**config.mk**
```make
export PLATFORM = ihp-sg13g2
export DESIGN_NAME = sp_ram_arbiter_flat
export DESIGN_NICKNAME = d
export VERILOG_FILES = /design/src/rtl/sp_ram_arbiter_if.sv /design/src/rtl/sp_ram_arbiter_rr_arb2.sv /design/src/rtl/sp_ram_arbiter.sv /design/src/flat_wrapper.sv
export SDC_FILE = /design/constraint.sdc
export NUM_CORES = 1
export LEC_CHECK = 0
export BUFFER_PORTS_ARGS = -buffer_cell sg13g2_buf_2
export CORE_AREA = 20 20 83 86
export CTS_CLUSTER_DIAMETER = 50
export DETAILED_ROUTE_END_ITERATION = 10
export DIE_AREA = 0 0 103 106
export SLEW_MARGIN = 20
export SYNTH_ARGS = -nofsm -noshare
export SYNTH_HDL_FRONTEND = slang
export SYNTH_SLANG_ARGS = --single-unit
```
**constraint.sdc**
```tcl
create_clock -name CLK -period 0.96 [get_ports CLK]
set_input_delay 0.192 -clock CLK [delete_from_list [all_inputs] [get_ports CLK]]
set_output_delay 0.192 -clock CLK [all_outputs]
set_load 0.1 [all_outputs]
```
**src/rtl/sp_ram_arbiter_if.sv**
```systemverilog
// Bus bundle between the two clients, the arbiter and the single-port RAM.
// The slave modport is the arbiter's view; master is the clients-plus-RAM side.
interface sp_ram_arbiter_if #(
    parameter int ADDR_WIDTH = 1,
    parameter int DATA_WIDTH = 1
);
    logic                  REQ0, REQ1;
    logic                  RDWEN0, RDWEN1;
    logic [ADDR_WIDTH-1:0] A0, A1;
    logic [DATA_WIDTH-1:0] DI0, DI1;
    logic [DATA_WIDTH-1:0] BW0, BW1;
    logic                  GNT0, GNT1;
    logic                  RVALID0, RVALID1;
    logic [DATA_WIDTH-1:0] DO;
    logic                  INIT_DONE;
    logic                  RAM_CE, RAM_RDWEN;
    logic [ADDR_WIDTH-1:0] RAM_A;
    logic [DATA_WIDTH-1:0] RAM_DI, RAM_BW;
    logic [DATA_WIDTH-1:0] RAM_DO;

    modport slave (
        input  REQ0, REQ1, RDWEN0, RDWEN1, A0, A1, DI0, DI1, BW0, BW1, RAM_DO,
        output GNT0, GNT1, RVALID0, RVALID1, DO, INIT_DONE,
        output RAM_CE, RAM_RDWEN, RAM_A, RAM_DI, RAM_BW
    );

    modport master (
        output REQ0, REQ1, RDWEN0, RDWEN1, A0, A1, DI0, DI1, BW0, BW1, RAM_DO,
        input  GNT0, GNT1, RVALID0, RVALID1, DO, INIT_DONE,
        input  RAM_CE, RAM_RDWEN, RAM_A, RAM_DI, RAM_BW
    );
endinterface

```
**src/rtl/sp_ram_arbiter_rr_arb2.sv**
```systemverilog
// Two-input round-robin arbiter: combinational one-hot grant, registered
// priority pointer that moves to the losing client after every grant.
module rr_arb2 (
    input  logic       CLK,
    input  logic       RST,
    input  logic [1:0] req,
    input  logic       advance,
    output logic [1:0] gnt
);
    logic ptr_q;

    always_comb begin
        gnt = req;
        if (req == 2'b11) gnt = ptr_q ? 2'b10 : 2'b01;
    end

    // Granting client 0 hands priority to client 1 and vice versa.
    always_ff @(posedge CLK) begin
        if (RST) begin
            ptr_q <= 1'b0;
        end else if (advance && (gnt != 2'b00)) begin
            ptr_q <= gnt[0];
        end
    end
endmodule

```
**src/rtl/sp_ram_arbiter.sv**
```systemverilog
// Round-robin front end for a single-port RAM: optional zero sweep after
// reset, then one client access per cycle with 1-cycle read return.
module sp_ram_arbiter #(
    parameter int ADDR_WIDTH = 1,
    parameter int DATA_WIDTH = 1,
    parameter bit INIT_EN    = 1'b1
) (
    input logic              CLK,
    input logic              RST,
    sp_ram_arbiter_if.slave  bus
);
    localparam int DEPTH = 2 ** ADDR_WIDTH;
    localparam logic [ADDR_WIDTH-1:0] CNT_LAST = ADDR_WIDTH'(DEPTH - 1);

    typedef enum logic {ST_INIT = 1'b0, ST_RUN = 1'b1} state_t;

    state_t                state_q, state_d;
    logic [ADDR_WIDTH-1:0] cnt_q, cnt_d;
    logic                  run;
    logic [1:0]            req, gnt;
    logic [1:0]            rvld_p1;
    logic                  ram_ce, ram_rdwen;
    logic [ADDR_WIDTH-1:0] ram_a;
    logic [DATA_WIDTH-1:0] ram_di, ram_bw;

    assign run = (state_q == ST_RUN) && !RST;
    assign req = {bus.REQ1, bus.REQ0} & {2{run}};

    rr_arb2 u_arb (
        .CLK     (CLK),
        .RST     (RST),
        .req     (req),
        .advance (|req),
        .gnt     (gnt)
    );

    always_comb begin
        state_d   = state_q;
        cnt_d     = cnt_q;
        ram_ce    = 1'b0;
        ram_rdwen = 1'b0;
        ram_a     = '0;
        ram_di    = '0;
        ram_bw    = '0;
        case (state_q)
            ST_INIT: begin
                ram_ce    = 1'b1;
                ram_rdwen = 1'b1;
                ram_bw    = '1;
                ram_a     = cnt_q;
                // Terminal compare: the counter stops on the last address.
                if (cnt_q == CNT_LAST) state_d = ST_RUN;
                else                   cnt_d   = cnt_q + 1'b1;
            end
            default: begin
                ram_ce = |gnt;
                if (gnt[0]) begin
                    ram_rdwen = bus.RDWEN0;
                    ram_a     = bus.A0;
                    ram_di    = bus.DI0;
                    ram_bw    = bus.BW0;
                end else if (gnt[1]) begin
                    ram_rdwen = bus.RDWEN1;
                    ram_a     = bus.A1;
                    ram_di    = bus.DI1;
                    ram_bw    = bus.BW1;
                end
            end
        endcase
        if (RST) ram_ce = 1'b0;
    end

    // Stage p0 -> p1: a read granted now returns its data next cycle.
    always_ff @(posedge CLK) begin
        if (RST) begin
            state_q <= INIT_EN ? ST_INIT : ST_RUN;
            cnt_q   <= '0;
            rvld_p1 <= 2'b00;
        end else begin
            state_q <= state_d;
            cnt_q   <= cnt_d;
            rvld_p1 <= gnt & ~{bus.RDWEN1, bus.RDWEN0};
        end
    end

    assign bus.GNT0      = gnt[0];
    assign bus.GNT1      = gnt[1];
    assign bus.RVALID0   = rvld_p1[0] && !RST;
    assign bus.RVALID1   = rvld_p1[1] && !RST;
    assign bus.DO        = bus.RAM_DO;
    assign bus.INIT_DONE = run;
    assign bus.RAM_CE    = ram_ce;
    assign bus.RAM_RDWEN = ram_rdwen;
    assign bus.RAM_A     = ram_a;
    assign bus.RAM_DI    = ram_di;
    assign bus.RAM_BW    = ram_bw;
endmodule

```
**src/flat_wrapper.sv**
```systemverilog
// flat-port wrapper written by rule: the top's interface ports become plain ports
module sp_ram_arbiter_flat 
#(
    parameter int ADDR_WIDTH = 1,
    parameter int DATA_WIDTH = 1,
    parameter bit INIT_EN    = 1'b1
)
  (CLK, RST, bus_REQ0, bus_REQ1, bus_RDWEN0, bus_RDWEN1, bus_A0, bus_A1, bus_DI0, bus_DI1, bus_BW0, bus_BW1, bus_RAM_DO, bus_GNT0, bus_GNT1, bus_RVALID0, bus_RVALID1, bus_DO, bus_INIT_DONE, bus_RAM_CE, bus_RAM_RDWEN, bus_RAM_A, bus_RAM_DI, bus_RAM_BW);
  sp_ram_arbiter_if #(.ADDR_WIDTH(ADDR_WIDTH), .DATA_WIDTH(DATA_WIDTH)) bus_i ();
  input logic CLK;
  input logic RST;
  input wire logic [$bits(bus_i.REQ0)-1:0] bus_REQ0;
  input wire logic [$bits(bus_i.REQ1)-1:0] bus_REQ1;
  input wire logic [$bits(bus_i.RDWEN0)-1:0] bus_RDWEN0;
  input wire logic [$bits(bus_i.RDWEN1)-1:0] bus_RDWEN1;
  input wire logic [$bits(bus_i.A0)-1:0] bus_A0;
  input wire logic [$bits(bus_i.A1)-1:0] bus_A1;
  input wire logic [$bits(bus_i.DI0)-1:0] bus_DI0;
  input wire logic [$bits(bus_i.DI1)-1:0] bus_DI1;
  input wire logic [$bits(bus_i.BW0)-1:0] bus_BW0;
  input wire logic [$bits(bus_i.BW1)-1:0] bus_BW1;
  input wire logic [$bits(bus_i.RAM_DO)-1:0] bus_RAM_DO;
  output wire logic [$bits(bus_i.GNT0)-1:0] bus_GNT0;
  output wire logic [$bits(bus_i.GNT1)-1:0] bus_GNT1;
  output wire logic [$bits(bus_i.RVALID0)-1:0] bus_RVALID0;
  output wire logic [$bits(bus_i.RVALID1)-1:0] bus_RVALID1;
  output wire logic [$bits(bus_i.DO)-1:0] bus_DO;
  output wire logic [$bits(bus_i.INIT_DONE)-1:0] bus_INIT_DONE;
  output wire logic [$bits(bus_i.RAM_CE)-1:0] bus_RAM_CE;
  output wire logic [$bits(bus_i.RAM_RDWEN)-1:0] bus_RAM_RDWEN;
  output wire logic [$bits(bus_i.RAM_A)-1:0] bus_RAM_A;
  output wire logic [$bits(bus_i.RAM_DI)-1:0] bus_RAM_DI;
  output wire logic [$bits(bus_i.RAM_BW)-1:0] bus_RAM_BW;
  assign bus_i.REQ0 = bus_REQ0;
  assign bus_i.REQ1 = bus_REQ1;
  assign bus_i.RDWEN0 = bus_RDWEN0;
  assign bus_i.RDWEN1 = bus_RDWEN1;
  assign bus_i.A0 = bus_A0;
  assign bus_i.A1 = bus_A1;
  assign bus_i.DI0 = bus_DI0;
  assign bus_i.DI1 = bus_DI1;
  assign bus_i.BW0 = bus_BW0;
  assign bus_i.BW1 = bus_BW1;
  assign bus_i.RAM_DO = bus_RAM_DO;
  assign bus_GNT0 = bus_i.GNT0;
  assign bus_GNT1 = bus_i.GNT1;
  assign bus_RVALID0 = bus_i.RVALID0;
  assign bus_RVALID1 = bus_i.RVALID1;
  assign bus_DO = bus_i.DO;
  assign bus_INIT_DONE = bus_i.INIT_DONE;
  assign bus_RAM_CE = bus_i.RAM_CE;
  assign bus_RAM_RDWEN = bus_i.RAM_RDWEN;
  assign bus_RAM_A = bus_i.RAM_A;
  assign bus_RAM_DI = bus_i.RAM_DI;
  assign bus_RAM_BW = bus_i.RAM_BW;
  sp_ram_arbiter #(.ADDR_WIDTH(ADDR_WIDTH), .DATA_WIDTH(DATA_WIDTH), .INIT_EN(INIT_EN)) u_core (.CLK(CLK), .RST(RST), .bus(bus_i));
endmodule
```
; ---- Word-level counts from Yosys, hierarchy flattened
; Index checks and enable logic that the tools add are counted.
; Widths: inputs -> output; s select.
[classes]
bitwise = 3
n_reduce_logical = 8
addsub = 1
n_mux = 19
eq_ne = 1
[op_table]
columns = cell, count
row1 = $mux 1, 17
row2 = $and 2x2->2, 2
row3 = $logic_and 1x1->1, 4
row4 = $mux 2, 2
row5 = $reduce_or 2->1, 2
row6 = $eq 2x2->1 const B, 1
row7 = $not 2->2, 1
row8 = $reduce_bool 2->1, 1
row9 = $add 1x1->1 const B, 1
row10 = $logic_not 1->1, 1
[word_totals]
out_inout_bits = 11
elab_cells = 36
regBits = 5
in_bits = 13

; ---- Longest topological paths before layout
; Gate-level depths: netlist (run 1).
[depth]
ltp_word = 8
ltp_mapped = 3
ltp_nobuf = 3

; ---- By module
; Synthesis (run 1) repeated with hierarchy kept, for this count alone.
[unflattened]
cells_unflattened = 42
area_unflattened_um2 = 562.3
[by_module_without_submodules]
columns = module, seq_area_each_um2, cells_per_inst, instances, area_each_um2
row1 = sp_ram_arbiter, 196.0, 32, 1, 437.1
row2 = rr_arb2, 49.0, 10, 1, 125.2

; ---- Worst setup path after synthesis (run 1)
; OpenSTA, ideal clock, no wires.
[synth_timing]
path_kind = flip-flop to output port
startpoint = reg u_core.state_q
endpoint = out bus_RAM_DI
path_slack_ns = -0.922
t_required_ns = 0.768
path_buffers = 0
stages_incl_launch_ff = 4
arrival_ns = 1.690
path_cell_list = dfrbpq_1 -> nor2b_2 -> nand3_1 -> o21ai_1
[synth_via]
elab_chain_cells = 7
[synth_rtl]
columns = item, line
row1 = start: declaration, sp_ram_arbiter.sv:17  ; state_t state_q, state_d;
row2 = start signal: assignment, sp_ram_arbiter.sv:76  ; state_q <= INIT_EN ? ST_INIT : ST_RUN;
row3 = start signal: assignment, sp_ram_arbiter.sv:80  ; state_q <= state_d;
row4 = $logic_and 1x1->1 (*), sp_ram_arbiter.sv:26  ; assign run = (state_q == ST_RUN) && !RST;
row5 = net bus_INIT_DONE, flat_wrapper.sv:28  ; output wire logic [$bits(bus_i.INIT_DONE)-1:0] bus_INIT_DONE;
row6 = $and 2x2->2 (*), sp_ram_arbiter.sv:27  ; assign req = {bus.REQ1, bus.REQ0} & {2{run}};
row7 = $eq 2x2->1, sp_ram_arbiter_rr_arb2.sv:14  ; if (req == 2'b11) gnt = ptr_q ? 2'b10 : 2'b01;
row8 = $mux 2 (*), sp_ram_arbiter_rr_arb2.sv:14
row9 = $mux 1, sp_ram_arbiter.sv:62  ; end else if (gnt[1]) begin
row10 = $mux 1 (*), sp_ram_arbiter.sv:57  ; if (gnt[0]) begin
row11 = $mux 1 (*), sp_ram_arbiter.sv:45  ; case (state_q)
row12 = end: declaration, flat_wrapper.sv:32  ; output wire logic [$bits(bus_i.RAM_DI)-1:0] bus_RAM_DI;
; Mark *: on every way through the listed nets, which the timed path passes. The rest lies on a longest branch.

; ---- Worst setup path in the final report (run 1)
[layout_timing]
startpoint = reg u_core.state_q
endpoint = out bus_RAM_DI
[layout_via]
elab_chain_cells = 7
[layout_rtl]
columns = item, line
row1 = $logic_and 1x1->1, sp_ram_arbiter.sv:26
row2 = $and 2x2->2, sp_ram_arbiter.sv:27
row3 = $eq 2x2->1, sp_ram_arbiter_rr_arb2.sv:14
row4 = $mux 2, sp_ram_arbiter_rr_arb2.sv:14
row5 = $mux 1, sp_ram_arbiter.sv:62
row6 = $mux 1, sp_ram_arbiter.sv:57
row7 = $mux 1 (*), sp_ram_arbiter.sv:45
; Every way passes the cells marked *; elsewhere a longest branch is shown, timed or not.

==> impl_metrics.py, run 1 <==
metrics = {
    "critical_path": {
        "setup.worst_path.start_class": "flop",
        "timing.critical_path.depth": 5,
        "worst_r2r_startpoint": "u_core.state_q",
        "worst_ep_arrival_time_ps": 930,
        "worst_ep_required_time_ps": 770,
        "crit_path_max_fanout": 6,
        "critical-path-slowest-cell": "dfrbpq_2",
        "critical-path-max-stage-delay_ps": 190,
        "critical_path.endpoint_type": "output port",
        "r2r_worst_path_depth": 5,
        "reg2reg_setup_slack_ps": 70,
        "timing_worst_setup_path_type": "flop to output port",
        "cpLargestDelayFamily": "simple AND/OR/NAND/NOR gates",
        "path_buf_inv": 2,
        "worstPathCellList": "nor2b_2 -> nand3_1 -> o21ai_1 -> buf_2 -> buf_16",
        "worstReg2RegEnd": "u_core.rvld_p1[1]",
    },
    "logic_synthesis": {
        "yosysUniqueCellTypes": 15,
        "fraction_of_the_yosys_area_taken_by_sequential_cells_pct": 44.0,
        "synth_area_sq_um": 557,
        "cell_type_with_the_highest_aggregate_area_in_the_netlist": "dfrbpq_1",
        "post_synth_main_area_contributors": "dfrbpq_1 (44%), nand4_1 (9.8%), nand3_1 (9.8%)",
        "synth_cells": 40,
        "number_of_flip_flops_and_latches_in_the_synthesized_netlist": 5,
        "synth.yosys.warnings": 1,
        "synth.avg_cell_area_sq_um": 13.9,
        "synth.top_cell.area_share_pct": 44.0,
    },
    "clock_tree": {
        "number_of_sinks_driven_by_the_clock_tree": 5,
        "quantity_of_hold_fixing_buffers_added_after_cts": 0,
        "tritoncts_clock_tree": "done",
        "cts.clk_slew.worst_paths_ps": 30,
        "cts-root-to-sink-buffers": 2,
        "ctsHtreeMaxLevel": 1,
        "worstSkewPairLatency_ps": 140,
        "cts-buffers-inserted": 3,
        "root_buffer": "buf_2",
    },
    "sta": {
        "worstMarginPinSlew_ps": 218,
        "rsz0062_at_grt": "yes",
        "setup_ws_ps": -164,
        "final.period_utilization_pct": 117,
        "worst_clock_skew_ps": 1.49,
        "max_slew_margin_pct": 91.3,
        "timing.fmax_mhz": 889,
        "finalHoldViolations": 0,
        "maxSlewViolCount": 0,
        "final-setup-viol-count": 7,
        "fin_crit_ps": 1120,
        "pins_over_their_fanout_limit": 0,
        "setup_total_negative_slack_ps": -882,
    },
    "detailed_routing": {
        "drtIter0Drc": 29,
        "via_total_after_detailed_routing": 405,
        "detailedRoute.firstPassIterationCount": 4,
        "wirelength_microns": 1890,
        "avgViaCountPerCell": 4.71,
        "antenna_viol_nets_final": 0,
        "drc": 0,
        "post_drt_wl_per_cell_microns": 21.9,
    },
    "floorplan": {
        "dieArea_sq_um": 10900,
        "die_extent_in_x_microns": 103,
        "initial_core_utilization_pct": 14.8,
        "io_pins": 24,
        "design.core.area_sq_um": 3770,
        "dieHeight_microns": 106,
        "tap_cell_count": 0,
        "floorplan.rows": 16,
    },
    "global_route": {
        "grtUsageTotal_pct": 2.58,
        "first_global_vias": 458,
        "grt_start_max_net_pins": 8,
        "global_route_wire_length_before_repair_microns": 2870,
        "initial_antenna_violation_count": 0,
        "grt.overflow.total": 0,
    },
    "pwr": {
        "pwr_cell_area_nw_per_um2": 518,
        "power_switching_share_pct": 27.8,
        "peakVddDrop_mv": 1.28,
        "internal_power_w": 0.000474,
        "p_seq_share_pct": 45.4,
        "power.switching_w": 0.000182,
        "finalPower_w": 0.000656,
        "leakage_power_nw": 169,
        "power.share.combinational_pct": 37.3,
        "proportion_of_power_drawn_by_the_clock_network_pct": 17.4,
    },
    "cells_and_area": {
        "fill_cells": 251,
        "final_util_pct": 33.6,
        "antenna-diode-count": 0,
        "mostFrequentLayoutCell": "buf_2",
        "final_cells": 86,
        "synthToLayoutAreaGrowth_pct": 127,
        "mostFrequentLayoutCells": "buf_2 (22), buf_1 (11), buf_16 (8)",
        "final_net_count": 100,
        "post_route_cells_drive_above_1_share_pct": 45.3,
    },
    "placed_design": {
        "place.port_buffers": 21,
        "dp_slack_ps": -50.5,
        "dp_hpwl_microns": 1620,
        "place_inst": 79,
        "place_congestion": 0.541,
    },
    "min_path": {
        "worst_hold_path.num_cells": 2,
        "min_to": "u_core.rvld_p1[1]",
        "hold_class": "input pin to flop",
        "holdCritStartpoint": "bus_RDWEN1",
    },
    "status": {
        "outcome": "finished with violations",
        "violations": "setup timing",
    },
    "run": {
        "cap_violations": 0,
    },
}
[routing by layer]
layer	global-route usage, %	routed length, microns
Metal4	0.0460	0
Metal5	0	0
Metal2	6.48	1020
Metal3	4.15	867
[power by group through the flow]
stage          clock network [W]  logic [W]  registers, W
3_3_place_gp                   0   0.000235      0.000301
4_1_cts                 0.000118   0.000242      0.000298
5_1_grt                 0.000129   0.000256      0.000299
6_report                0.000114   0.000245      0.000298
3_5_place_dp                   0   0.000238      0.000301
2_1_floorplan                  0   0.000109      0.000302
[cell usage after synthesis (all sizes together)]
| library cell | n |
|---|---|
| nor2b | 5 |
| o21ai | 1 |
| inv | 4 |
| nand2b | 1 |
| nand4 | 5 |
| nor3 | 1 |
| buf | 1 |
| nand3 | 6 |
| a21oi | 4 |
| and3 | 2 |
| tiehi | 1 |
| dfrbpq | 5 |
| nand2 | 2 |
| nor2 | 2 |
[cell type report]
type | instances | area [sq um] | area share, %
flip-flops and latches | 5 | 247 | 19.5
tie cells | 5 | 36.3 | 2.87
clock inverters | 1 | 5.44 | 0.430
repair buffers | 39 | 630 | 49.7
clock buffers | 3 | 27.2 | 2.15
multi-input cells | 29 | 294 | 23.2
inverters | 4 | 27.2 | 2.15
[metrics by stage]
stage / hold WS (ps) / cell area (sq um)
2_1_floorplan: 245 / 595
3_3_place_gp: 292 / 1190
3_5_place_dp: 307 / 1190
4_1_cts: 165 / 1250
5_1_grt: 162 / 1270
6_report: 169 / 1270
[worst reg2reg max path, stage by stage (launching register included)]
cell	delay (ps)
dfrbpq_2	190
nor2b_2	150
buf_2	110
buf_1	70
and3_2	160
nor2b_1	100
[worst max path at each step]
stage / start / endpoint / slack [ps]
floorplan: u_core.state_q / bus_RAM_DI / -890
global placement: bus_REQ1 / bus_RAM_DI / -10
detailed placement: RST / bus_RAM_RDWEN / -50
CTS: u_core.state_q / bus_RAM_DI / -170
global route: u_core.state_q / bus_RAM_DI / -240
finish: u_core.state_q / bus_RAM_DI / -160
[cell families after synthesis]
kind of cell           after synthesis  synth area share (%)
buffers and inverters                5                  5.21
AO/OA/AOI/OAI                        5                  8.14
AND/OR/NAND/NOR                     24                  41.4
flip-flops                           5                  44.0
other                                1                  1.30
[sequential cells by signal, indices dropped and copies added (netlist names)]
register            count
u_core.cnt_q            1
u_core.rvld_p1          2
u_core.state_q          1
u_core.u_arb.ptr_q      1
[repair_timing]
action	4_1_cts	5_1_grt
resized for setup	4	5
setup buffers	5	1
pin swaps	2	1
endpoints found under the setup margin	8	8
No activity file was read; power rests on OpenSTA's default activity.
==> run 2: changes to the inputs <==
Settings changed: BUFFER_PORTS_ARGS -buffer_cell sg13g2_buf_2 to -buffer_cell sg13g2_buf_4.
==> run 2 against run 1 <==
Net effect: non-clock buffer count decreased by 4; maximum frequency is 1.7% higher; worst setup slack better by 19 ps; largest cell class unchanged; clock power about the same; the flow still finishes with violations (setup timing); first-iteration DRC count is 21% lower; combinational power fell by 13%; sequential power barely moved; highest routed layer is now Metal4; sequential share of layout area is 1.9 points higher.
==> impl_metrics.py, run 2 (synthesis gave the netlist of run 1 again) <==
metrics = {
    "floorplan": {
        "die_extent_in_x_microns": 103,
        "dieHeight_microns": 106,
        "design.core.area_sq_um": 3770,
        "floorplan.rows": 16,
        "tap_cell_count": 0,
        "dieArea_sq_um": 10900,
        "io_pins": 24,
        "initial_core_utilization_pct": 14.8,
    },
    "run": {
        "cap_violations": 0,
    },
    "cells_and_area": {
        "regMostFlops": "u_core.rvld_p1",
        "antenna-diode-count": 0,
        "final_util_pct": 30.5,
        "multi_input_comb_area_sq_um": 283,
        "register_cell_area_after_layout_sq_um": 247,
        "fill_cells": 256,
        "mostFrequentLayoutCells": "buf_4 (13), buf_1 (12), nand3_1 (6), buf_8 (6)",
        "mostFrequentLayoutCell": "buf_4",
        "final_net_count": 96,
        "final_cells": 82,
        "synthToLayoutAreaGrowth_pct": 107,
        "post_route_cells_drive_above_1_share_pct": 39.0,
        "largest_register_ffs": 2,
    },
    "critical_path": {
        "worst_ep_required_time_ps": 770,
        "timing_worst_setup_path_type": "flop to output port",
        "setup.worst_path.start_class": "flop",
        "crit_path_max_fanout": 7,
        "worst_ep_arrival_time_ps": 910,
        "critical_path.endpoint_type": "output port",
    },
    "global_route": {
        "initial_antenna_violation_count": 0,
        "global_route_wire_length_before_repair_microns": 2840,
        "grt.overflow.total": 0,
        "first_global_vias": 434,
        "grt_start_max_net_pins": 8,
        "grtUsageTotal_pct": 2.54,
    },
    "clock_tree": {
        "cts.clk_slew.worst_paths_ps": 30,
        "number_of_sinks_driven_by_the_clock_tree": 5,
        "worstSkewPairLatency_ps": 140,
        "tritoncts_clock_tree": "done",
        "root_buffer": "buf_2",
        "cts-buffers-inserted": 3,
        "quantity_of_hold_fixing_buffers_added_after_cts": 0,
        "cts-root-to-sink-buffers": 2,
        "ctsHtreeMaxLevel": 1,
    },
    "detailed_routing": {
        "wirelength_microns": 1830,
        "avgViaCountPerCell": 5.01,
        "detailedRoute.firstPassIterationCount": 4,
        "drtIter0Drc": 23,
        "post_drt_wl_per_cell_microns": 22.4,
        "antenna_viol_nets_final": 0,
        "via_total_after_detailed_routing": 411,
        "drc": 0,
    },
    "sta": {
        "final-setup-viol-count": 6,
        "fin_crit_ps": 1110,
        "timing.fmax_mhz": 905,
        "worstMarginPinSlew_ps": 136,
        "finalHoldViolations": 0,
        "worst_clock_skew_ps": 1.86,
        "final.period_utilization_pct": 115,
        "setup_total_negative_slack_ps": -720,
        "setup_ws_ps": -145,
        "pins_over_their_fanout_limit": 0,
        "maxSlewViolCount": 0,
        "max_slew_margin_pct": 94.6,
        "rsz0062_at_grt": "yes",
    },
    "pwr": {
        "peakVddDrop_mv": 1.64,
        "power.share.combinational_pct": 33.9,
        "power_switching_share_pct": 28.2,
        "internal_power_w": 0.000448,
        "p_seq_share_pct": 47.7,
        "pwr_cell_area_nw_per_um2": 542,
        "power.switching_w": 0.000176,
        "proportion_of_power_drawn_by_the_clock_network_pct": 18.4,
        "leakage_power_nw": 174,
    },
    "placed_design": {
        "place_congestion": 0.545,
        "place.port_buffers": 21,
        "dp_hpwl_microns": 1560,
        "place_inst": 76,
    },
    "min_path": {
        "hold_class": "input pin to flop",
    },
    "status": {
        "outcome": "finished with violations",
        "violations": "setup timing",
    },
}
[run 2: path summary, 6_finish.rpt]
kind,from,cells past startpoint,to,slack (ps)
setup / recovery,u_core.state_q,4,bus_RAM_DI,-150
hold / removal,bus_RDWEN1,2,u_core.rvld_p1[1],180
setup reg to reg,u_core.state_q,6,u_core.rvld_p1[0],80
hold reg to reg,u_core.cnt_q,2,u_core.cnt_q,310
[run 2: critical path, stage by stage, from the launching register on]
cell and delay [ps]:
dfrbpq_2 180, nor2b_2 170, nand3_1 120, o21ai_1 160
buf_8 150
[run 2: routing by layer]
layer	vias to the layer above	wire length, microns	global-route usage, %	share of wire [%]
Metal3	10	916	4.25	50
Metal2	177	882	6.16	48
Metal5	-	0	0	0
Metal1	224	-	-	-
Metal4	0	36	0.0460	2.0
[run 2: timing repair]
item	in CTS	in global routing
endpoints found under the setup margin	6	8
gates resized for setup	10	4
setup buffers	2	2
pin swaps	2	1
[run 2: metrics by stage]
step	hold slack (ps)	worst slack, ps	total power, W	cell area, sq um
floorplan	245	-892	0.000411	595
global placement	295	-9.25	0.000479	982
detailed placement	307	-35.5	0.000480	982
CTS	174	-137	0.000622	1120
global route	176	-225	0.000652	1150
finish	178	-145	0.000625	1150
[run 2: cell type report]
type | instances | share of cell area [%]
clock buffer | 3 | 2.36
tie | 5 | 3.15
multi-input combinational | 29 | 24.6
inverter | 4 | 2.36
timing repair buffer | 35 | 45.7
sequential | 5 | 21.4
clock inverter | 1 | 0.472
[run 2: power groups by stage]
stage | logic (W) | clock network [W] | registers, W
4_1_cts | 0.000206 | 0.000119 | 0.000298
3_3_place_gp | 0.000178 | 0 | 0.000301
2_1_floorplan | 0.000109 | 0 | 0.000302
3_5_place_dp | 0.000179 | 0 | 0.000301
5_1_grt | 0.000222 | 0.000132 | 0.000299
6_report | 0.000212 | 0.000115 | 0.000298
==> run 3: changes to the inputs <==
Settings changed: BUFFER_PORTS_ARGS -buffer_cell sg13g2_buf_4 to not set, CTS_BUF_LIST set to sg13g2_buf_4 sg13g2_buf_8, DONT_BUFFER_PORTS set to 1.
==> run 3 against run 2 <==
Net effect: the run still ends with setup timing unresolved; register-to-register slack got worse by 160 ps; worst hold slack got worse by 94 ps; wire length shrank 0.93%; clock skew up 1.8 ps; die area stayed put; utilization fell by 4.7 points; cell count down 17%; critical path depth up 1; non-clock buffer count is 14 lower; largest power group unchanged; highest routed layer unchanged.
==> impl_metrics.py, run 3 (synthesis gave the netlist of run 1 again) <==
metrics = {
    "status": {
        "outcome": "finished with violations",
        "violations": "setup timing",
    },
    "detailed_routing": {
        "via_total_after_detailed_routing": 388,
        "detailedRoute.firstPassIterationCount": 4,
        "post_drt_wl_per_cell_microns": 26.7,
        "drtIter0Drc": 36,
        "wirelength_microns": 1820,
        "drc": 0,
        "antenna_viol_nets_final": 0,
        "avgViaCountPerCell": 5.71,
        "wirelength_metal2_microns": 849,
        "routed-wl-metal3_microns": 888,
        "detailroute.wirelength.metal4_microns": 78,
    },
    "critical_path": {
        "worst_ep_required_time_ps": 770,
        "critical_path.endpoint_type": "output port",
        "setup.worst_path.start_class": "flop",
        "reg2reg_setup_slack_ps": -80,
        "r2r_worst_path_depth": 9,
        "crit_path_max_fanout": 5,
        "worstReg2RegEnd": "u_core.rvld_p1[0]",
        "timing_worst_setup_path_type": "flop to output port",
        "worst_ep_arrival_time_ps": 930,
        "worst_r2r_startpoint": "u_core.state_q",
    },
    "sta": {
        "worstMarginPinSlew_ps": 219,
        "setup_ws_ps": -158,
        "maxSlewViolCount": 0,
        "final.period_utilization_pct": 116,
        "max_slew_margin_pct": 91.3,
        "final-setup-viol-count": 8,
        "setup_total_negative_slack_ps": -814,
        "fin_crit_ps": 1120,
        "timing.fmax_mhz": 894,
        "worst_clock_skew_ps": 3.67,
        "pins_over_their_fanout_limit": 0,
        "finalHoldViolations": 0,
        "rsz0062_at_grt": "yes",
    },
    "floorplan": {
        "dieHeight_microns": 106,
        "tap_cell_count": 0,
        "initial_core_utilization_pct": 14.8,
        "floorplan.rows": 16,
        "dieArea_sq_um": 10900,
        "die_extent_in_x_microns": 103,
        "design.core.area_sq_um": 3770,
        "io_pins": 24,
    },
    "cells_and_area": {
        "mostFrequentLayoutCells": "buf_1 (9), nand3_1 (6), nand4_1 (5), buf_8 (5), tiehi (5)",
        "post_route_cells_drive_above_1_share_pct": 35.3,
        "fill_cells": 278,
        "mostFrequentLayoutCell": "buf_1",
        "regMostFlops": "u_core.rvld_p1",
        "final_cells": 68,
        "final_net_count": 82,
        "antenna-diode-count": 0,
        "largest_register_ffs": 2,
        "synthToLayoutAreaGrowth_pct": 74.9,
    },
    "clock_tree": {
        "worstSkewPairLatency_ps": 160,
        "number_of_sinks_driven_by_the_clock_tree": 5,
        "root_buffer": "buf_4",
        "cts-buffers-inserted": 3,
        "quantity_of_hold_fixing_buffers_added_after_cts": 0,
        "tritoncts_clock_tree": "done",
        "ctsHtreeMaxLevel": 1,
        "cts-root-to-sink-buffers": 2,
        "cts.clk_slew.worst_paths_ps": 30,
    },
    "global_route": {
        "initial_antenna_violation_count": 0,
        "grtUsageTotal_pct": 2.54,
        "grt_start_max_net_pins": 9,
        "first_global_vias": 407,
        "global_route_wire_length_before_repair_microns": 2780,
        "grt.overflow.total": 0,
    },
    "pwr": {
        "leakage_power_nw": 180,
        "finalPower_w": 0.000648,
        "pwr_cell_area_nw_per_um2": 665,
        "peakVddDrop_mv": 2.07,
    },
    "placed_design": {
        "place_congestion": 0.562,
        "dp_hpwl_microns": 1480,
        "place.port_buffers": 0,
        "place_inst": 57,
    },
    "min_path": {
        "min_to": "u_core.cnt_q",
        "holdCritStartpoint": "RST",
        "worst_hold_path.num_cells": 1,
        "hold_class": "input pin to flop",
    },
    "run": {
        "cap_violations": 0,
    },
}
==> run 3: worst max-delay path by stage <==
stage,start,end,cells after the start
finish,u_core.state_q,bus_RAM_BW,5
global route,u_core.state_q,bus_RAM_BW,5
CTS,u_core.state_q,bus_RAM_BW,5
detailed placement,u_core.state_q,bus_RAM_A,5
global placement,u_core.state_q,bus_RAM_A,5
floorplan,u_core.state_q,bus_RAM_DI,3
==> run 3: metrics by stage <==
step / hold WS (ps) / util [%] / setup slack [ps] / instance area, sq um
CTS: 86.1 / 26.0 / -154 / 982
finish: 84.0 / 25.8 / -158 / 974
floorplan: 245 / - / -892 / 595
detailed placement: 253 / 22.2 / 14.3 / 838
global route: 75.5 / 25.8 / -227 / 974
global placement: 251 / 22.2 / 51.0 / 838
==> run 3: area by class of cell <==
type	instances	area, sq um	area share [%]
inverter	4	23.6	2.42
timing repair buffer	21	325	33.3
clock buffer	3	43.5	4.47
clock inverter	1	5.44	0.559
tie	5	36.3	3.72
multi-input combinational	29	292	30.0
sequential	5	249	25.5
==> run 3: where the power goes <==
group	internal [W]	switching, W
registers	0.000295	0.00000452
clock network	0.000117	0.0000582
logic	0.0000643	0.000109
==> run 3: critical path, cell delays in order (launching register included) <==
cell and delay (ps):
dfrbpq_2 190, nor2b_2 140, buf_2 120, nand4_1 110, nand3_1 80, buf_8 120
==> run 3: repair_timing <==
action | CTS | global route
setup endpoints to repair | 7 | 9
gates resized for setup | 5 | 3
setup buffers | 7 | 2
pin swaps | 5 | 4
==> run 3: per-layer routing <==
metal / vias to the layer above / part of all wire [%] / global-route usage, %
Metal1: 195 / - / -
Metal2: 174 / 47 / 5.56
Metal3: 19 / 49 / 4.61
Metal4: 0 / 4.3 / 0.138
Metal5: - / 0 / 0
